File: src/rtl/round_sequencer.sv
// ============================================================================
// Module  : round_sequencer
// Brief   : Game-round initiator: latches a target, opens the answer window,
//           counts guesses, judges, scores and shows each round's result.
// Revision: 1.0  initial release
// ============================================================================
`default_nettype none

module round_sequencer #(
  parameter int CW           = 8,
  parameter int NUM_ROUNDS   = 5,
  parameter int SHOW_SECS    = 2,
  parameter int TIMEOUT_SECS = 8
) (
  input  logic          Clk100M,
  input  logic          rstN,
  input  logic          tick1Hz,
  input  logic          startBtn,
  input  logic          targetValid,
  input  logic [CW-1:0] targetCount,
  input  logic          playerInc,
  input  logic          postSig,
  output logic          answerSig,
  output logic          busy,
  output logic [CW-1:0] guess,
  output logic [CW-1:0] score,
  output logic [3:0]    roundNum,
  output logic          resultValid,
  output logic          resultCorrect,
  output logic          timeoutErr
);

  localparam logic [2:0] c_IDLE     = 3'd0;
  localparam logic [2:0] c_WAIT_TGT = 3'd1;
  localparam logic [2:0] c_ARM      = 3'd2;
  localparam logic [2:0] c_ANSWER   = 3'd3;
  localparam logic [2:0] c_JUDGE    = 3'd4;
  localparam logic [2:0] c_SHOW     = 3'd5;

  localparam int c_TMAX = (SHOW_SECS > TIMEOUT_SECS) ? SHOW_SECS : TIMEOUT_SECS;
  localparam int c_TW   = $clog2(c_TMAX + 1);

  // Terminal counts compare against the value held before the final tick
  localparam logic [c_TW-1:0] c_TIMEOUT_LAST = c_TW'(TIMEOUT_SECS - 1);
  localparam logic [c_TW-1:0] c_SHOW_LAST    = c_TW'(SHOW_SECS - 1);
  localparam logic [3:0]      c_LAST_ROUND   = 4'(NUM_ROUNDS);
  localparam logic [CW-1:0]   c_SAT          = '1;

  logic [2:0]      r_state;
  logic [2:0]      w_state_nxt;
  logic [c_TW-1:0] r_ticks;
  logic [CW-1:0]   r_target;
  logic [CW-1:0]   r_guess;
  logic [CW-1:0]   r_score;
  logic [3:0]      r_round;
  logic            r_answer;
  logic            r_busy;
  logic            r_result_valid;
  logic            r_result_correct;
  logic            r_timeout;
  logic            w_timeout_hit;
  logic            w_show_done;

  assign w_timeout_hit = tick1Hz && (r_ticks == c_TIMEOUT_LAST) && !postSig;
  assign w_show_done   = tick1Hz && (r_ticks == c_SHOW_LAST);

  always_comb begin
    w_state_nxt = r_state;
    case (r_state)
      c_IDLE:     if (startBtn) w_state_nxt = c_WAIT_TGT;
      c_WAIT_TGT: if (targetValid) w_state_nxt = c_ARM;
      c_ARM:      w_state_nxt = c_ANSWER;
      c_ANSWER: begin
        if (postSig)            w_state_nxt = c_JUDGE;
        else if (w_timeout_hit) w_state_nxt = c_IDLE;
      end
      c_JUDGE:    w_state_nxt = c_SHOW;
      c_SHOW: begin
        if (w_show_done)
          w_state_nxt = (r_round == c_LAST_ROUND) ? c_IDLE : c_WAIT_TGT;
      end
      default:    w_state_nxt = c_IDLE;
    endcase
  end

  always_ff @(posedge Clk100M) begin
    if (!rstN) begin
      r_state          <= c_IDLE;
      r_ticks          <= '0;
      r_target         <= '0;
      r_guess          <= '0;
      r_score          <= '0;
      r_round          <= '0;
      r_answer         <= 1'b0;
      r_busy           <= 1'b0;
      r_result_valid   <= 1'b0;
      r_result_correct <= 1'b0;
      r_timeout        <= 1'b0;
    end else begin
      r_state        <= w_state_nxt;
      r_busy         <= (w_state_nxt != c_IDLE);
      r_result_valid <= (w_state_nxt == c_SHOW);
      r_answer       <= (r_state == c_ARM);
      case (r_state)
        c_IDLE: begin
          if (startBtn) begin
            r_score   <= '0;
            r_guess   <= '0;
            r_timeout <= 1'b0;
            r_round   <= 4'd1;
          end
        end
        c_WAIT_TGT: begin
          if (targetValid) begin
            r_target <= targetCount;
            r_guess  <= '0;
          end
        end
        c_ARM: r_ticks <= '0;
        c_ANSWER: begin
          if (playerInc && (r_guess != c_SAT)) r_guess <= r_guess + 1'b1;
          if (tick1Hz) r_ticks <= r_ticks + 1'b1;
          if (w_timeout_hit) begin
            r_timeout <= 1'b1;
            r_round   <= '0;
          end
        end
        c_JUDGE: begin
          r_result_correct <= (r_guess == r_target);
          if ((r_guess == r_target) && (r_score != c_SAT)) r_score <= r_score + 1'b1;
          r_ticks <= '0;
        end
        c_SHOW: begin
          if (tick1Hz) r_ticks <= r_ticks + 1'b1;
          if (w_show_done)
            r_round <= (r_round == c_LAST_ROUND) ? 4'd0 : r_round + 4'd1;
        end
        default: ;
      endcase
    end
  end

  assign answerSig     = r_answer;
  assign busy          = r_busy;
  assign guess         = r_guess;
  assign score         = r_score;
  assign roundNum      = r_round;
  assign resultValid   = r_result_valid;
  assign resultCorrect = r_result_correct;
  assign timeoutErr    = r_timeout;

endmodule

`default_nettype wire

File: config.mk
export PLATFORM = asap7
export DESIGN_NAME = round_sequencer
export DESIGN_NICKNAME = d
export VERILOG_FILES = /design/src/rtl/round_sequencer.sv
export SDC_FILE = /design/constraint.sdc
export NUM_CORES = 1
export LEC_CHECK = 0
export ABC_AREA = 1
export BUFFER_PORTS_ARGS = -buffer_cell BUFx2_ASAP7_75t_R
export CORE_MARGIN = 1
export CORE_UTILIZATION = 50
export CORNER = BC
export CTS_CLUSTER_DIAMETER = 8
export CTS_CLUSTER_SIZE = 12
export DETAILED_ROUTE_END_ITERATION = 10
export GPL_TIMING_DRIVEN = 0
export HOLD_SLACK_MARGIN = 12.0
export PLACE_DENSITY_LB_ADDON = 0.12
export SYNTH_ARGS = -nofsm -noshare
export SYNTH_HDL_FRONTEND = slang
export SYNTH_SLANG_ARGS = --single-unit
export TNS_END_PERCENT = 10
File: constraint.sdc
# times in ps, capacitances in fF
create_clock -name Clk100M -period 195 [get_ports Clk100M]
set_clock_uncertainty 5 [all_clocks]
set_input_delay 39 -clock Clk100M [delete_from_list [all_inputs] [get_ports Clk100M]]
set_output_delay 39 -clock Clk100M [all_outputs]
set_load 1 [all_outputs]
File: asap7_excerpts/config.mk
# Some lines of asap7/config.mk
# A value set with ?= is a default, which the design's own settings replace.
export DONT_USE_CELLS          = *x1p*_ASAP7* *xp*_ASAP7*
export DONT_USE_CELLS          += SDF* ICG*
export IO_PLACER_H             ?= M4
export IO_PLACER_V             ?= M5
export MIN_ROUTING_LAYER       ?= M2
export MIN_CLK_ROUTING_LAYER   ?= M4
export MAX_ROUTING_LAYER       ?= M7
File: asap7_excerpts/tech.lef
# Some lines of asap7/lef/asap7_tech_1x_201209.lef
LAYER M1
  TYPE ROUTING ;
  DIRECTION VERTICAL ;
  PITCH 0.036 ;
  WIDTH 0.018 ;
END M1
LAYER M2
  TYPE ROUTING ;
  DIRECTION HORIZONTAL ;
  WIDTH 0.018 ;
  PITCH 0.045 0.036 ;
END M2
LAYER M3
  TYPE ROUTING ;
  DIRECTION VERTICAL ;
  PITCH 0.036 ;
  WIDTH 0.018 ;
END M3
LAYER M4
  TYPE ROUTING ;
  DIRECTION HORIZONTAL ;
  PITCH 0.048 ;
  WIDTH 0.024 ;
END M4
LAYER M5
  TYPE ROUTING ;
  DIRECTION VERTICAL ;
  PITCH 0.048 ;
  WIDTH 0.024 ;
END M5
LAYER M6
  TYPE ROUTING ;
  DIRECTION HORIZONTAL ;
  PITCH 0.064 ;
  WIDTH 0.032 ;
END M6
LAYER M7
  TYPE ROUTING ;
  DIRECTION VERTICAL ;
  PITCH 0.064 ;
  WIDTH 0.032 ;
  TYPE ROUTING ;
  DIRECTION VERTICAL ;
END M7
# Some lines of asap7/lef/asap7sc7p5t_28_R_1x_220121a.lef
SITE asap7sc7p5t
  CLASS CORE ;
  SIZE 0.054 BY 0.270 ;
END asap7sc7p5t
File: asap7_excerpts/setRC.tcl
# Some lines of asap7/setRC.tcl
# Resistance in kohm and capacitance in fF, per um of wire. Final timing uses extracted values instead.
set_layer_rc -layer M2 -resistance 4.62311E-02 -capacitance 1.84542E-01
set_layer_rc -layer M3 -resistance 3.63251E-02 -capacitance 1.53955E-01
set_layer_rc -layer M4 -resistance 2.03083E-02 -capacitance 1.89434E-01
set_layer_rc -layer M5 -resistance 1.93005E-02 -capacitance 1.71593E-01
set_layer_rc -layer M6 -resistance 1.18619E-02 -capacitance 1.76146E-01
set_layer_rc -layer M7 -resistance 1.25311E-02 -capacitance 1.47030E-01
set_wire_rc -signal -resistance 3.23151E-02 -capacitance 1.73323E-01
set_wire_rc -clock -resistance 5.13971E-02 -capacitance 1.44549E-01
File: asap7_excerpts/cells.lib
/* Parts of the Liberty data used for synthesis and timing (excerpt, values as in the source). It
   holds, for a selection of cell families, the type with the most total area after synthesis of run
   1. It also covers part of the worst setup path after layout of run 1. Some of that path's arcs
   have their delay table, in full. Where several tables fit an arc's edges, the slowest sets its
   delay; tables that set no delay on this path are left out. The other tables are samples, cut to
   their first index points. Units and nominal conditions, the same in each file, are given once.
   Everything else is left out. */
/* asap7/lib/NLDM/asap7sc7p5t_AO_RVT_FF_nldm_211120.lib.gz */
library (asap7sc7p5t_AO_RVT_FF_nldm_211120) {
  delay_model : table_lookup;
  capacitive_load_unit (1,ff);
  leakage_power_unit : "1pW";
  time_unit : "1ps";
  voltage_unit : "1V";
  nom_temperature : 0;
  nom_voltage : 0.77;
  operating_conditions (PVT_0P77V_0C) {
    process : 1;
    temperature : 0;
    voltage : 0.77;
  }
  lu_table_template (delay_template_7x7_x1) {
    variable_1 : input_net_transition;
    variable_2 : total_output_net_capacitance;
  }
  cell (AOI21x1_ASAP7_75t_R) {
    area : 0.11664;
    leakage_power () {
      value : 80.7926;
    }
    pin (Y) {
      direction : output;
      function : "(!A1 * !B) + (!A2 * !B)";
      timing () {
        related_pin : "B";
        timing_sense : negative_unate;
        timing_type : combinational;
        when : "(A1 * !A2)";
        cell_fall (delay_template_7x7_x1) {
          index_1 ("5, 10, 20, 40, 80, 160, 320");
          index_2 ("0.36, 0.72, 1.44, 2.88, 5.76, 11.52, 23.04");
          values ( \
            "4.49521, 5.20291, 6.55455, 9.24786, 14.3432, 24.3733, 44.3596", \
            "5.55736, 6.48864, 8.12205, 10.7903, 15.9704, 26.0171, 45.893", \
            "6.92996, 8.177, 10.2935, 13.6661, 19.081, 29.1646, 49.1058", \
            "8.7669, 10.3678, 13.1575, 17.6704, 24.6527, 35.6503, 55.5246", \
            "11.2195, 13.2521, 16.8531, 22.5878, 32.0359, 46.455, 68.7293", \
            "14.1036, 16.7391, 21.3972, 29.1406, 41.4509, 60.7632, 90.0763", \
            "16.8282, 20.3894, 26.6167, 36.9627, 53.321, 79.154, 118.192" \
          );
        }
      }
    }
    pin (A1) {
      direction : input;
      capacitance : 1.23979;
    }
    pin (A2) {
      direction : input;
      capacitance : 1.08977;
    }
    pin (B) {
      direction : input;
      capacitance : 1.24162;
    }
  }
}
/* asap7/lib/NLDM/asap7sc7p5t_SIMPLE_RVT_FF_nldm_211120.lib.gz */
library (asap7sc7p5t_SIMPLE_RVT_FF_nldm_250407) {
  lu_table_template (delay_template_7x7) {
    variable_1 : input_net_transition;
    variable_2 : total_output_net_capacitance;
  }
  cell (NAND2x1_ASAP7_75t_R) {
    area : 0.08748;
    cell_leakage_power : 73.0228;
    leakage_power () {
      value : 73.0228;
    }
    pin (Y) {
      direction : output;
      function : "(!A) + (!B)";
      timing () {
        related_pin : "B";
        timing_sense : negative_unate;
        timing_type : combinational;
        cell_fall (delay_template_7x7) {
          index_1 ("5, 10, 20, 40, 80, 160, 320");
          index_2 ("0.72, 1.44, 2.88, 5.76, 11.52, 23.04, 46.08");
          values ( \
            "5.07962, 6.60964, 9.56679, 15.401, 26.994, 50.1675, 96.4414", \
            "6.2146, 8.04685, 11.0664, 16.9149, 28.5445, 51.6913, 98.0291", \
            "7.52647, 9.95867, 13.8238, 19.9753, 31.6101, 54.7895, 101.113", \
            "9.01385, 12.2779, 17.3905, 25.3686, 37.7962, 60.9974, 107.375", \
            "10.4924, 14.7092, 21.5665, 32.2384, 48.427, 73.4517, 119.847", \
            "11.2839, 16.9624, 26.0131, 40.2937, 61.8858, 94.5008, 144.766", \
            "10.0819, 17.6799, 29.8127, 48.5209, 77.6413, 121.129, 186.739" \
          );
        }
      }
    }
    pin (A) {
      direction : input;
      capacitance : 1.07898;
    }
    pin (B) {
      direction : input;
      capacitance : 1.08055;
    }
  }
  cell (NOR2x1_ASAP7_75t_R) {
    area : 0.08748;
    cell_leakage_power : 45.8729;
    leakage_power () {
      value : 45.8729;
    }
    pin (Y) {
      direction : output;
      function : "(!A * !B)";
    }
    pin (A) {
      direction : input;
      capacitance : 1.08944;
    }
    pin (B) {
      direction : input;
      capacitance : 1.10419;
    }
  }
  cell (OR4x2_ASAP7_75t_R) {
    area : 0.11664;
    pin (Y) {
      direction : output;
      function : "(A) + (B) + (C) + (D)";
      timing () {
        related_pin : "A";
        timing_sense : positive_unate;
        timing_type : combinational;
        cell_fall (delay_template_7x7) {
          index_1 ("5, 10, 20, 40, 80, 160, 320");
          index_2 ("1.44, 2.88, 5.76, 11.52, 23.04, 46.08, 92.16");
          values ( \
            "27.9119, 31.1941, 36.4404, 45.0127, 59.8455, 87.334, 141.021", \
            "28.9466, 32.2239, 37.4677, 46.0599, 60.8753, 88.3536, 142.063", \
            "31.5545, 34.8224, 40.0703, 48.6542, 63.4762, 90.974, 144.673", \
            "37.1811, 40.4556, 45.665, 54.2559, 69.1126, 96.5948, 150.291", \
            "45.9979, 49.3401, 54.6352, 63.3856, 78.4362, 106.023, 159.702", \
            "59.3138, 62.7514, 68.1628, 76.8966, 91.9542, 119.732, 173.719", \
            "79.8434, 83.5457, 89.3752, 98.5096, 113.679, 141.357, 195.274" \
          );
        }
      }
    }
    pin (A) {
      direction : input;
      capacitance : 0.656953;
    }
    pin (B) {
      direction : input;
      capacitance : 0.61397;
    }
    pin (C) {
      direction : input;
      capacitance : 0.611683;
    }
    pin (D) {
      direction : input;
      capacitance : 0.629715;
    }
  }
  cell (XOR2x2_ASAP7_75t_R) {
    area : 0.16038;
    cell_leakage_power : 157.72;
    leakage_power () {
      value : 157.72;
    }
    pin (Y) {
      direction : output;
      function : "(A * !B) + (!A * B)";
    }
    pin (A) {
      direction : input;
      capacitance : 0.995826;
    }
    pin (B) {
      direction : input;
      capacitance : 1.08174;
    }
  }
}
/* asap7/lib/NLDM/asap7sc7p5t_SEQ_RVT_FF_nldm_220123.lib */
library (asap7sc7p5t_SEQ_RVT_FF_nldm_220123) {
  power_lut_template (passive_power_template_7x1) {
    variable_1 : input_transition_time;
  }
  cell (DFFHQNx1_ASAP7_75t_R) {
    area : 0.2916;
    leakage_power () {
      value : 150.698;
    }
    pin (QN) {
      direction : output;
      function : "IQN";
    }
    pin (CLK) {
      direction : input;
      capacitance : 0.52201;
      internal_power () {
        when : "(!D * !QN)";
        fall_power (passive_power_template_7x1) {
          index_1 ("5, 10, 20");
          values ( \
            "0.729938, 0.724046, 0.718802" \
          );
        }
      }
    }
    pin (D) {
      direction : input;
      capacitance : 0.62135;
    }
    ff (IQN,IQNN) {
      clocked_on : "CLK";
      next_state : "!D";
    }
  }
}
**After elaboration in Yosys (flattened, before gate mapping)**

Index checks and enable logic that the tools add are counted.

- Bits in registers: 40
- Input bits: 15
- Output and inout port bits: 25
- Logic and storage cells: 78

- $add $sub $neg: 4
- Equal/unequal tests: 19
- Mux-type cells: 23
- Reductions and logical operators: 21

Operators by type and width:

| operator | count |
|---|---|
| 8-bit two-way mux | 4 |
| 8-bit case mux with 3 select lines | 1 |
| 4-bit two-way mux | 5 |
| 3-bit case mux with 6 select lines | 1 |
| 8-bit by 1-bit adder with 8-bit output, second input constant | 2 |
| 8-bit inequality test, second input constant | 2 |
| 8-bit case mux with 2 select lines | 1 |
| 3-bit two-way mux | 5 |
| 2-bit inequality test, second input constant | 6 |
| 4-bit case mux with 3 select lines | 1 |
| 3-bit equality test, second input constant | 3 |
| 3-bit nonzero test | 3 |
| 4-bit by 1-bit adder with 4-bit output, second input constant | 2 |
| 4-bit by 3-bit equality test with 1-bit output, second input constant | 2 |
| 8-bit equality test | 1 |
| 4-bit case mux with 2 select lines | 1 |
| 4-bit AND reduction | 2 |
| 3-bit by 2-bit equality test with 1-bit output, second input constant | 2 |
| 3-bit AND reduction | 2 |
| 2-bit nonzero test | 3 |
| 1-bit logical AND | 5 |
| 4-bit by 1-bit equality test with 1-bit output, second input constant | 1 |
| 2-bit AND reduction | 2 |
| 2-bit OR reduction | 2 |
| 6 further kinds | 8 |

**Depth between registers and ports, before layout**

Gate-level depths: netlist of run 1.

- Depth after elaboration: 7
- Mapped depth: 10
- Depth with buffers taken out: 9

**Worst setup path before layout of run 1**

Ideal clock, no wire load.

- Path kind: reg2reg
- Start: reg r_guess[1], in the netlist guess[1]
- End: reg r_guess[3], in the netlist guess[3]
- Library setup time: 11.6 ps
- Data arrival time: 191.8 ps
- Data required time: 178.4 ps
- Path slack: -13.5 ps
- Stages on the path, launching flop included: 10
- Buffers on the path: 0
- Clock period less this slack: 208.5 ps
- Cells stage by stage: DFFHQNx1 -> NOR2x2 -> NAND2x2 -> NOR2x2 -> NAND2x2 -> OAI21x1 -> AOI21x1 -> INVx5 -> NAND2x1 -> AOI21x1

- Cells in the longest elaborated chain, start to end: 4
- Elaborated cells on any way between the ends: 7
- Those cells by class: add/sub (1); eq/ne (2); mux (2); reduce/logical (2)

Ends and longest elaborated chain:

| element | line | RTL |
|---|---|---|
| start, declared | 53 | `logic [CW-1:0] r_guess;` |
| start signal, assigned | 121 | `if (playerInc && (r_guess != c_SAT)) r_guess <= r_guess + 1'b1;` |
| parallel branches: the longest is 4 deep, another holds 8-bit by 1-bit adder with 8-bit output | n/a |  |

Several ways; the timed one is not identified. The select of a mux whose other input is x is not followed.
A chain may end at the register's enable or synchronous reset.

**Final worst setup path of run 1**

- Start: reg r_state[2]
- End: reg r_guess[3], in the netlist guess[3]

- Cells in the longest elaborated chain, start to end: 3
- Elaborated cells on any way between the ends: 9
- Those cells by class: eq/ne (5); mux (1); reduce/logical (3)

Ends and longest elaborated chain:

| element | line | RTL |
|---|---|---|
| start, declared | 49 | `logic [2:0] r_state;` |
| start signal, assigned | 88 | `r_state <= c_IDLE;` |
| start signal, assigned | 100 | `r_state <= w_state_nxt;` |
| 3-bit by 2-bit equality test with 1-bit output (tied with other cells) | 104 | `case (r_state)` |
| 2-bit inequality test (no source line) / 3-bit nonzero test (equally long branches) | n/a |  |
| 4-bit AND reduction (no source line) | n/a |  |

Several ways; a longest one is shown, not always the timed one.

**Cells and area after synthesis of run 1, for the excerpt's cell types**

Instances and area:

| cell | count | area of all instances (um^2) |
|---|---|---|
| DFFHQNx1 | 40 | 11.664 |
| NAND2x1 | 50 | 4.374 |
| NOR2x1 | 38 | 3.324 |
| AOI21x1 | 25 | 2.916 |
| XOR2x2 | 11 | 1.764 |
| OR4x2 | 1 | 0.117 |
| types not in the excerpt (28) | 146 | 13.866 |
| total | 311 | 38.025 |

**Cell delays on the worst setup path of the routed design of run 1**

Extracted parasitics: loads include the wires, and delays are computed at the effective capacitance, not at the whole load.

- Path kind: reg2reg
- Launch clock arrival: 40.1 ps

Arc by arc:

| cell | arc | edge in and out | input wire delay (ps) | slew at the input (ps) | load (fF) | arc delay (ps) |
|---|---|---|---|---|---|---|
| DFFHQNx2 | CLK to QN | rise to rise | 0.0 | 29.3 | 3.52 | 50.4 |
| INVx4 | A to Y | rise to fall | 0.2 | 22.4 | 2.09 | 6.5 |
| BUFx6f | A to Y | fall to fall | 0.2 | 7.6 | 8.98 | 14.9 |
| OR4x2 | A to Y | fall to fall | 1.7 | 13.2 | 5.09 | 36.8 |
| NAND3x2 | B to Y | fall to rise | 0.4 | 22.6 | 2.54 | 16.5 |
| AOI21x1 | B to Y | rise to fall | 0.2 | 19.1 | 4.88 | 16.9 |
| INVx5 | A to Y | fall to rise | 0.6 | 28.0 | 9.10 | 13.9 |
| NAND2x1 | B to Y | rise to fall | 1.1 | 19.6 | 1.18 | 9.0 |
| AOI21x1 | A2 to Y | fall to rise | 0.1 | 11.4 | 0.80 | 9.2 |

- Data arrival time: 218.9 ps
- Data required time: 218.2 ps
- Path slack: -0.7 ps

==> impl_metrics.env, run 1 <==
export IMPL_grt_overflow=0
export IMPL_p_per_area_nw_per_um2=16400
export IMPL_dieArea_um2=115
export IMPL_grt_usage_pct=7.43
export IMPL_clock_latency_ps=40
export IMPL_portBuffers=39
export IMPL_cap_violations=0
export IMPL_min_to="r_target[1]"
export IMPL_dpl_cell_area_um2=42.8
export IMPL_min_path_type="in -> reg"
export IMPL_yosysUniqueCellTypes=34
export IMPL_tightest_slew_ps=48.8
export IMPL_regToRegStartpoint="r_state[2]"
export IMPL_final_area_um2=46.2
export IMPL_final_hold_viol_count=0
export IMPL_critPathKind="reg -> reg"
export IMPL_boundaryPins=40
export IMPL_required_ps=218
export IMPL_dr_wl_m3_um=328
export IMPL_rows=32
export IMPL_layout_common_cells="BUFx2 (57), NAND2x1 (48), NOR2x1 (38)"
export IMPL_syn_to_final_growth_pct=21.4
export IMPL_cts_tree="built"
export IMPL_async_flop_share_pct=0
export IMPL_layout_nets=397
export IMPL_grt_max_degree=13
export IMPL_setup_ws_ps=-0.663
export IMPL_yosysWarnings=1
export IMPL_path_clk_slew_ps=30
export IMPL_setup_viol=2
export IMPL_cts_made_buffers=5
export IMPL_relSlewSlack_pct=84.8
export IMPL_layout_drive_gt1_share_pct=40.7
export IMPL_drv_slew=0
export IMPL_netlist_instances=311
export IMPL_peakVddDrop_v=0.00575
export IMPL_fmax_mhz=5110
export IMPL_crit_path_max_fanout=7
export IMPL_routed_wl_m4_um=44
export IMPL_final_common_cell="BUFx2"
export IMPL_cts_root_buf="BUFx2"
export IMPL_r2r_cells=8
export IMPL_grt_pass1_vias=2512
export IMPL_initial_core_util_pct=50.6
export IMPL_cp_data_arrival_time_ps=219
export IMPL_reg2reg_to="guess[3]"
export IMPL_fin_crit_ps=196
export IMPL_netlist_area_um2=38.0
export IMPL_whs_ps=22.9
export IMPL_fillers=425
export IMPL_min_path_cells=3
export IMPL_drt_iter0_markers=42
export IMPL_dpl_hpwl_um=506
export IMPL_critical_path_startpoint_type="flip-flop"
export IMPL_min_period_over_period_pct=100
export IMPL_drc=0
export IMPL_n_antenna_cell=0
export IMPL_violations="negative setup slack"
export IMPL_rrSetupSlack_ps=-0.7
export IMPL_grt_first_pass_wirelength_mm=1.09
export IMPL_core_um2=75.1
export IMPL_synthFlopType="DFFHQNx1"
export IMPL_h_tree_depth=2
export IMPL_status="finished with violations"
export IMPL_leakage_nw=31.1
export IMPL_vias=2671
export IMPL_wl_um=669
export IMPL_gp_congestion=0.542
export IMPL_synth_nets=326
export IMPL_rsz0062_at_grt="true"
export IMPL_ys_ff_latch=40
export IMPL_ant_nets=0
export IMPL_m2Wirelength_um=273
export IMPL_wl_per_cell_um=1.50
export IMPL_vias_per_cell=5.98
export IMPL_dr_pass1_iters=3
export IMPL_clk_path_buf_depth=2
export IMPL_worstHoldStart="targetCount[1]"
export IMPL_die_w_um=10.7
export IMPL_topRoutingLayerUsed="M5"
export IMPL_endpoint_kind="flip-flop"
export IMPL_synth_area_per_cell_um2=0.122
export IMPL_die_y_um=10.7
export IMPL_cts_sinks=40
export IMPL_synth_seq_area_share_pct=30.7
[Yosys cell counts (all sizes together) (9+ instances only)]
cell    number  area, um^2
AND3        10       0.889
BUF          9       0.831
AOI21       25        2.92
XOR2        11        1.76
AND2        11       0.962
AO21        12        1.06
NAND2       53        4.81
NOR2        42        3.91
INV         46        2.38
DFFHQN      40        11.7
[through the flow]
stage	TNS (ps)	setup WS (ps)	instances	power (mW)	util, %
detailed placement	-294	-23.8	414	0.557	57.0
global placement	-309	-25.0	414	0.557	57.0
floorplan	-71.5	-7.99	311	0.528	-
finish	-0.756	-0.663	447	0.755	61.5
CTS	-5.90	-1.12	445	0.752	60.9
global route	-31.0	-4.77	447	0.776	61.5
[metal layers]
layer	vias up	GRT usage, %
M5	0	2.10
M7	-	0
M4	23	2.38
M6	0	0
M3	95	15.3
M1	1124	-
M2	1429	16.4
[where the power goes]
| part | switching (mW) | internal [mW] | total, mW | leakage (nW) |
|---|---|---|---|---|
| logic | 0.127 | 0.0970 | 0.224 | 23.9 |
| registers | 0.0120 | 0.331 | 0.343 | 6.75 |
| clock network | 0.109 | 0.0790 | 0.188 | 0.538 |
[flip-flops by register name (all words and copies together), names as in the netlist, 3 cells and up]
register	count
guess	8
r_target	8
score	8
r_ticks	4
roundNum	4
r_state	3
[worst max path at each step]
stage	from	end	slack (ps)	depth (start not counted)
after floorplan	guess[1]	guess[3]	-8	9
after global placement	guess[1]	guess[5]	-25	9
after detailed placement	guess[1]	guess[3]	-24	9
after CTS	guess[2]	score[2]	-1	8
after global routing	r_state[2]	guess[3]	-5	8
final	r_state[2]	guess[3]	-0.7	8
[critical path, stage by stage, from the launching register on]
cell      delay [ps]
DFFHQNx2          50
INVx4              6
BUFx6f            15
OR4x2             37
NAND3x2           17
AOI21x1           17
INVx5             14
NAND2x1            9
AOI21x1            9
[area by class of cell]
cell class                      count  area [um^2]  share of cell area (%)
Tap cell                           64         1.87                    4.04
Buffer                              7        0.685                    1.48
Sequential cell                    40         11.7                    25.4
Inverter                           46         2.39                    5.18
Timing Repair Buffer               66         5.37                    11.6
Clock inverter                      1       0.0729                   0.158
Clock buffer                        7        0.671                    1.45
Multi-Input combinational cell    216         23.4                    50.7
[what timing repair did]
item,in CTS,in global routing
hold endpoints to repair,9,0
endpoints found under the setup margin,25,22
hold buffers,9,0
pin swaps,6,7
setup buffers,15,3
gates resized for setup,3,4
[kinds of logic (layout without fill, tap and decap cells)]
kind of cell,count (synthesis),after routing,synth area share [%]
buffers and inverters,55,127,8.44
XOR/XNOR,16,16,6.75
AO/OA/AOI/OAI,63,63,18.4
flip-flops,40,40,30.7
AND/OR/NAND/NOR,137,137,35.7
No activity file was read; power rests on OpenSTA's default activity.
==> run 2, diff against run 1 <==
Settings changed: BUFFER_PORTS_ARGS -buffer_cell BUFx2_ASAP7_75t_R to -buffer_cell BUFx4_ASAP7_75t_R, MAX_ROUTING_LAYER set to M5.
==> run 2 against run 1 <==
  * Critical endpoint is now guess[6]
  * Sequential power barely moved
  * Cell count down 1.1%
  * Count of clock-buffer cells in the layout unchanged
  * Clock power about the same
  * Sequential share of layout area down 0.46 points
  * Die area did not move
  * The flow still finishes with violations (negative setup slack)
  * Highest routed layer unchanged
  * Register-to-register slack worse by 6 ps
  * Wire length is 1.0% lower
  * Worst setup slack worse by 6.1 ps
  * Critical path depth rose by 1
  * Via count shrank 1.9%
  * Combinational power is 8.9% higher
==> impl_metrics.env, run 2 (synthesis results as in run 1) <==
export IMPL_rrSetupSlack_ps=-7
export IMPL_core_um2=75.1
export IMPL_cp_data_arrival_time_ps=225
export IMPL_crit_path_max_fanout=7
export IMPL_drc=0
export IMPL_use_m4_pct=1.91
export IMPL_clk_path_buf_depth=2
export IMPL_required_ps=219
export IMPL_cts_tree="built"
export IMPL_min_path_cells=3
export IMPL_reg2reg_to="guess[6]"
export IMPL_syn_to_final_growth_pct=23.8
export IMPL_dpl_hpwl_um=502
export IMPL_status="finished with violations"
export IMPL_h_tree_depth=2
export IMPL_dpl_cell_area_um2=43.9
export IMPL_min_to="score[7]"
export IMPL_n_antenna_cell=0
export IMPL_peakVddDrop_v=0.00570
export IMPL_cts_root_buf="BUFx2"
export IMPL_vias_per_cell=5.93
export IMPL_dr_pass1_iters=4
export IMPL_p_per_area_nw_per_um2=16400
export IMPL_critical_path_startpoint_type="flip-flop"
export IMPL_rows=32
export IMPL_final_hold_viol_count=0
export IMPL_drv_slew=0
export IMPL_layout_drive_gt1_share_pct=40.2
export IMPL_die_y_um=10.7
export IMPL_boundaryPins=40
export IMPL_grt_max_degree=13
export IMPL_endpoint_kind="flip-flop"
export IMPL_leakage_nw=32.5
export IMPL_vias=2620
export IMPL_critPathKind="reg -> reg"
export IMPL_wl_um=662
export IMPL_cts_made_buffers=5
export IMPL_grt_overflow=0
export IMPL_hold_buffers=0
export IMPL_final_cells=442
export IMPL_violations="negative setup slack"
export IMPL_cts_sinks=40
export IMPL_crit_start="r_state[2]"
export IMPL_r2r_cells=9
export IMPL_setup_ws_ps=-6.73
export IMPL_setup_viol=10
export IMPL_drt_iter0_markers=23
export IMPL_final_area_um2=47.1
export IMPL_dp_cells=414
export IMPL_portBuffers=39
export IMPL_layout_common_cells="NAND2x1 (48), BUFx4 (39), NOR2x1 (38)"
export IMPL_cap_violations=0
export IMPL_grt_pass1_vias=2552
export IMPL_relSlewSlack_pct=84.4
export IMPL_seqPwrFrac_pct=44.4
export IMPL_wl_per_cell_um=1.50
export IMPL_p_switching_mw=0.251
export IMPL_use_m2_pct=17.5
export IMPL_comb_power_share_pct=31.6
export IMPL_p_clk_share_pct=24.1
export IMPL_dieArea_um2=115
export IMPL_layout_nets=392
export IMPL_clock_latency_ps=40
export IMPL_rsz0062_at_grt="true"
export IMPL_switching_share_pct=32.4
export IMPL_path_clk_slew_ps=29
export IMPL_grt_busiest_layer="M2"
export IMPL_fmax_mhz=4960
export IMPL_final_common_cell="NAND2x1"
export IMPL_fin_crit_ps=202
export IMPL_grt_usage_pct=9.73
export IMPL_min_period_over_period_pct=103
export IMPL_worstHoldStart="startBtn"
export IMPL_initial_core_util_pct=50.6
export IMPL_gp_congestion=0.584
export IMPL_p_int_mw=0.523
export IMPL_ant_nets=0
export IMPL_grt_first_pass_wirelength_mm=1.09
export IMPL_grt_use_m3_pct=14.5
export IMPL_tightest_slew_ps=50.0
export IMPL_die_w_um=10.7
export IMPL_min_path_type="in -> reg"
export IMPL_regToRegStartpoint="r_state[2]"
==> run 2: changes by cell type in the layout (fill, tap and decap cells not counted) <==
cell	before	now
DFFHQNx2	4	5
BUFx4	0	39
DFFHQNx1	36	35
AND3x2	1	2
BUFx6f	7	9
INVx5	1	0
INVx8	0	1
BUFx2	57	9
AND3x4	1	0
BUFx3	15	17
==> run 2: through the flow <==
step	utilization (%)	TNS, ps	hold WS (ps)	setup slack, ps	power, mW
floorplan	-	-71.5	33.9	-7.99	0.528
global placement	58.5	-303	35.5	-24.4	0.564
detailed placement	58.5	-308	35.9	-24.4	0.565
CTS	62.0	-19.1	14.6	-3.09	0.770
global route	62.7	-131	13.4	-11.3	0.797
finish	62.7	-36.2	15.4	-6.73	0.773
==> run 2: worst max-delay path by stage <==
| stage | to | slack, ps | cells past startpoint |
|---|---|---|---|
| floorplan | guess[3] | -8 | 9 |
| global placement | guess[5] | -24 | 9 |
| detailed placement | guess[6] | -24 | 9 |
| CTS | roundNum[1] | -3 | 9 |
| global route | guess[6] | -11 | 9 |
| finish | guess[6] | -7 | 9 |
==> run 2: layout make-up <==
type | instances | area (um^2)
well taps | 64 | 1.87
fillers | 420 | 28.1
multi-input cells | 216 | 23.3
inverters | 46 | 2.43
flip-flops and latches | 40 | 11.7
plain buffers | 8 | 0.831
clock inverters | 1 | 0.0729
repair buffers | 60 | 6.17
clock buffers | 7 | 0.671
==> run 2: worst max-delay path, cell delays in order (launching register included) <==
cell and delay [ps]:
DFFHQNx2 51, INVx4 8, BUFx3 14, OR4x1 34
NAND3x2 18, AOI21x1 12, BUFx6f 19, INVx8 9
NAND2x1 8, AOI21x1 9
==> run 2: power by group through the flow <==
stage,clock (mW),combinational (mW),sequential [mW]
6_report,0.186,0.244,0.343
5_1_grt,0.198,0.255,0.344
4_1_cts,0.189,0.237,0.343
3_5_place_dp,0,0.209,0.356
3_3_place_gp,0,0.209,0.356
2_1_floorplan,0,0.173,0.355
==> run 2: what timing repair did <==
action | CTS | global route
gates resized for setup | 5 | 4
pin swaps | 9 | 9
setup buffers | 17 | 4
endpoints found under the setup margin | 25 | 20
endpoints found under the hold margin | 0 | 0
cloned | 0 | 0
==> run 2: per-layer routing <==
metal | share of wire [%] | wire length [um] | up-vias
M1 | - | - | 1114
M2 | 44 | 291 | 1397
M3 | 47 | 314 | 80
M4 | 4.5 | 30 | 29
M5 | 3.9 | 26 | 0
M6 | 0 | 0 | 0
M7 | 0 | 0 | -
==> run 3, diff against run 2 <==
Settings changed: SETUP_SLACK_MARGIN set to 10.0.
==> run 3 against run 2 <==
  * The run still ends with negative setup slack unresolved
  * Non-clock buffer count fell by 2
  * Critical path depth did not move
  * Highest routed layer unchanged
  * Largest cell class unchanged
  * Sequential power barely moved
  * First-iteration DRC count rose by 4.3%
==> impl_metrics.env, run 3 (synthesis results as in run 1) <==
export IMPL_status="finished with violations"
export IMPL_violations="negative setup slack"
export IMPL_grt_pass1_vias=2571
export IMPL_path_clk_slew_ps=29
export IMPL_initial_core_util_pct=50.6
export IMPL_tightest_slew_ps=56.4
export IMPL_grt_first_pass_wirelength_mm=1.10
export IMPL_fin_crit_ps=199
export IMPL_endpoint_kind="flip-flop"
export IMPL_rsz0062_at_grt="true"
export IMPL_cp_data_arrival_time_ps=223
export IMPL_leakage_nw=32.4
export IMPL_gp_congestion=0.584
export IMPL_n_antenna_cell=0
export IMPL_final_hold_viol_count=0
export IMPL_critical_path_startpoint_type="flip-flop"
export IMPL_vias_per_cell=5.91
export IMPL_drt_iter0_markers=24
export IMPL_final_common_cell="NAND2x1"
export IMPL_syn_to_final_growth_pct=23.3
export IMPL_relSlewSlack_pct=82.4
export IMPL_fmax_mhz=5020
export IMPL_die_y_um=10.7
export IMPL_min_period_over_period_pct=102
export IMPL_dp_cells=414
export IMPL_layout_drive_gt1_share_pct=39.4
export IMPL_ant_nets=0
export IMPL_whs_ps=15.5
export IMPL_portBuffers=39
export IMPL_dieArea_um2=115
export IMPL_crit_path_max_fanout=7
export IMPL_layout_nets=390
export IMPL_power_total_mw=0.768
export IMPL_setup_ws_ps=-4.38
export IMPL_core_um2=75.1
export IMPL_boundaryPins=40
export IMPL_cts_tree="built"
export IMPL_h_tree_depth=2
export IMPL_peakVddDrop_v=0.00549
export IMPL_setup_viol=12
export IMPL_grt_max_degree=13
export IMPL_fillers=420
export IMPL_final_cells=440
export IMPL_utilization_pct=62.4
export IMPL_dr_pass1_iters=3
export IMPL_clock_latency_ps=40
export IMPL_die_w_um=10.7
export IMPL_vias=2599
export IMPL_dpl_hpwl_um=502
export IMPL_cts_sinks=40
export IMPL_wl_per_cell_um=1.50
export IMPL_min_path_type="in -> reg"
export IMPL_hold_buffers=0
export IMPL_clk_path_buf_depth=2
export IMPL_required_ps=219
export IMPL_critPathKind="reg -> reg"
export IMPL_grt_usage_pct=9.77
export IMPL_layout_common_cells="NAND2x1 (49), BUFx4 (39), NOR2x1 (38)"
export IMPL_rows=32
export IMPL_wl_um=660
export IMPL_cts_made_buffers=5
export IMPL_p_per_area_nw_per_um2=16400
export IMPL_drc=0
export IMPL_cap_violations=0
export IMPL_grt_overflow=0
export IMPL_pre_cts_slack_ps=-24.4
export IMPL_cts_root_buf="BUFx2"
export IMPL_drv_slew=0
## run 3: per-stage QoR
stage	area (um^2)	TNS, ps
final	46.9	-24.0
after global routing	46.9	-137
after CTS	46.6	-10.7
after detailed placement	43.9	-308
after global placement	43.9	-303
after floorplan	38.1	-71.5
## run 3: final cells by class
class / count / area (um^2) / share of cell area (%)
timing repair buffer: 57 / 5.90 / 12.6
multi-input combinational: 216 / 23.2 / 49.5
inverter: 46 / 2.43 / 5.19
clock buffer: 7 / 0.671 / 1.43
sequential: 40 / 11.7 / 25.0
clock inverter: 1 / 0.0729 / 0.156
buffer: 9 / 0.977 / 2.08
tap: 64 / 1.87 / 3.98
## run 3: worst paths after layout
check,from,end,slack (ps),depth (start not counted)
worst max-delay path,r_state[2],guess[6],-4,9
worst min-delay path,startBtn,score[7],16,3
worst max register to register,r_state[2],guess[6],-4,9
worst min register to register,score[7],score[7],36,1
## run 3: repair_timing
item / in CTS / in global routing
endpoints found under the setup margin: 34 / 29
setup buffers: 16 / 2
resized for setup: 6 / 5
pin swaps: 8 / 8
## run 3: worst max-delay path: stages (launching register included)
cell and delay (ps):
DFFHQNx2 51, INVx4 8, BUFx3 14, OR4x1 33
NAND3x2 18, AOI21x1 12, BUFx6f 17, INVx6 9
NAND2x1 8, AOI21x1 9
## run 3: metal layers
layer	vias up	wire, um	global-route usage, %
M3	93	316	14.8
M2	1371	283	17.3
M4	25	34	1.91
M1	1110	-	-
M6	0	0	-
M5	0	26	2.59
M7	-	0	-
## run 3: report_power, final
part	switching (mW)	leakage [nW]	internal [mW]	total, mW
Combinational	0.129	25.1	0.110	0.239
Sequential	0.0123	6.79	0.331	0.343
Clock	0.107	0.538	0.0789	0.186
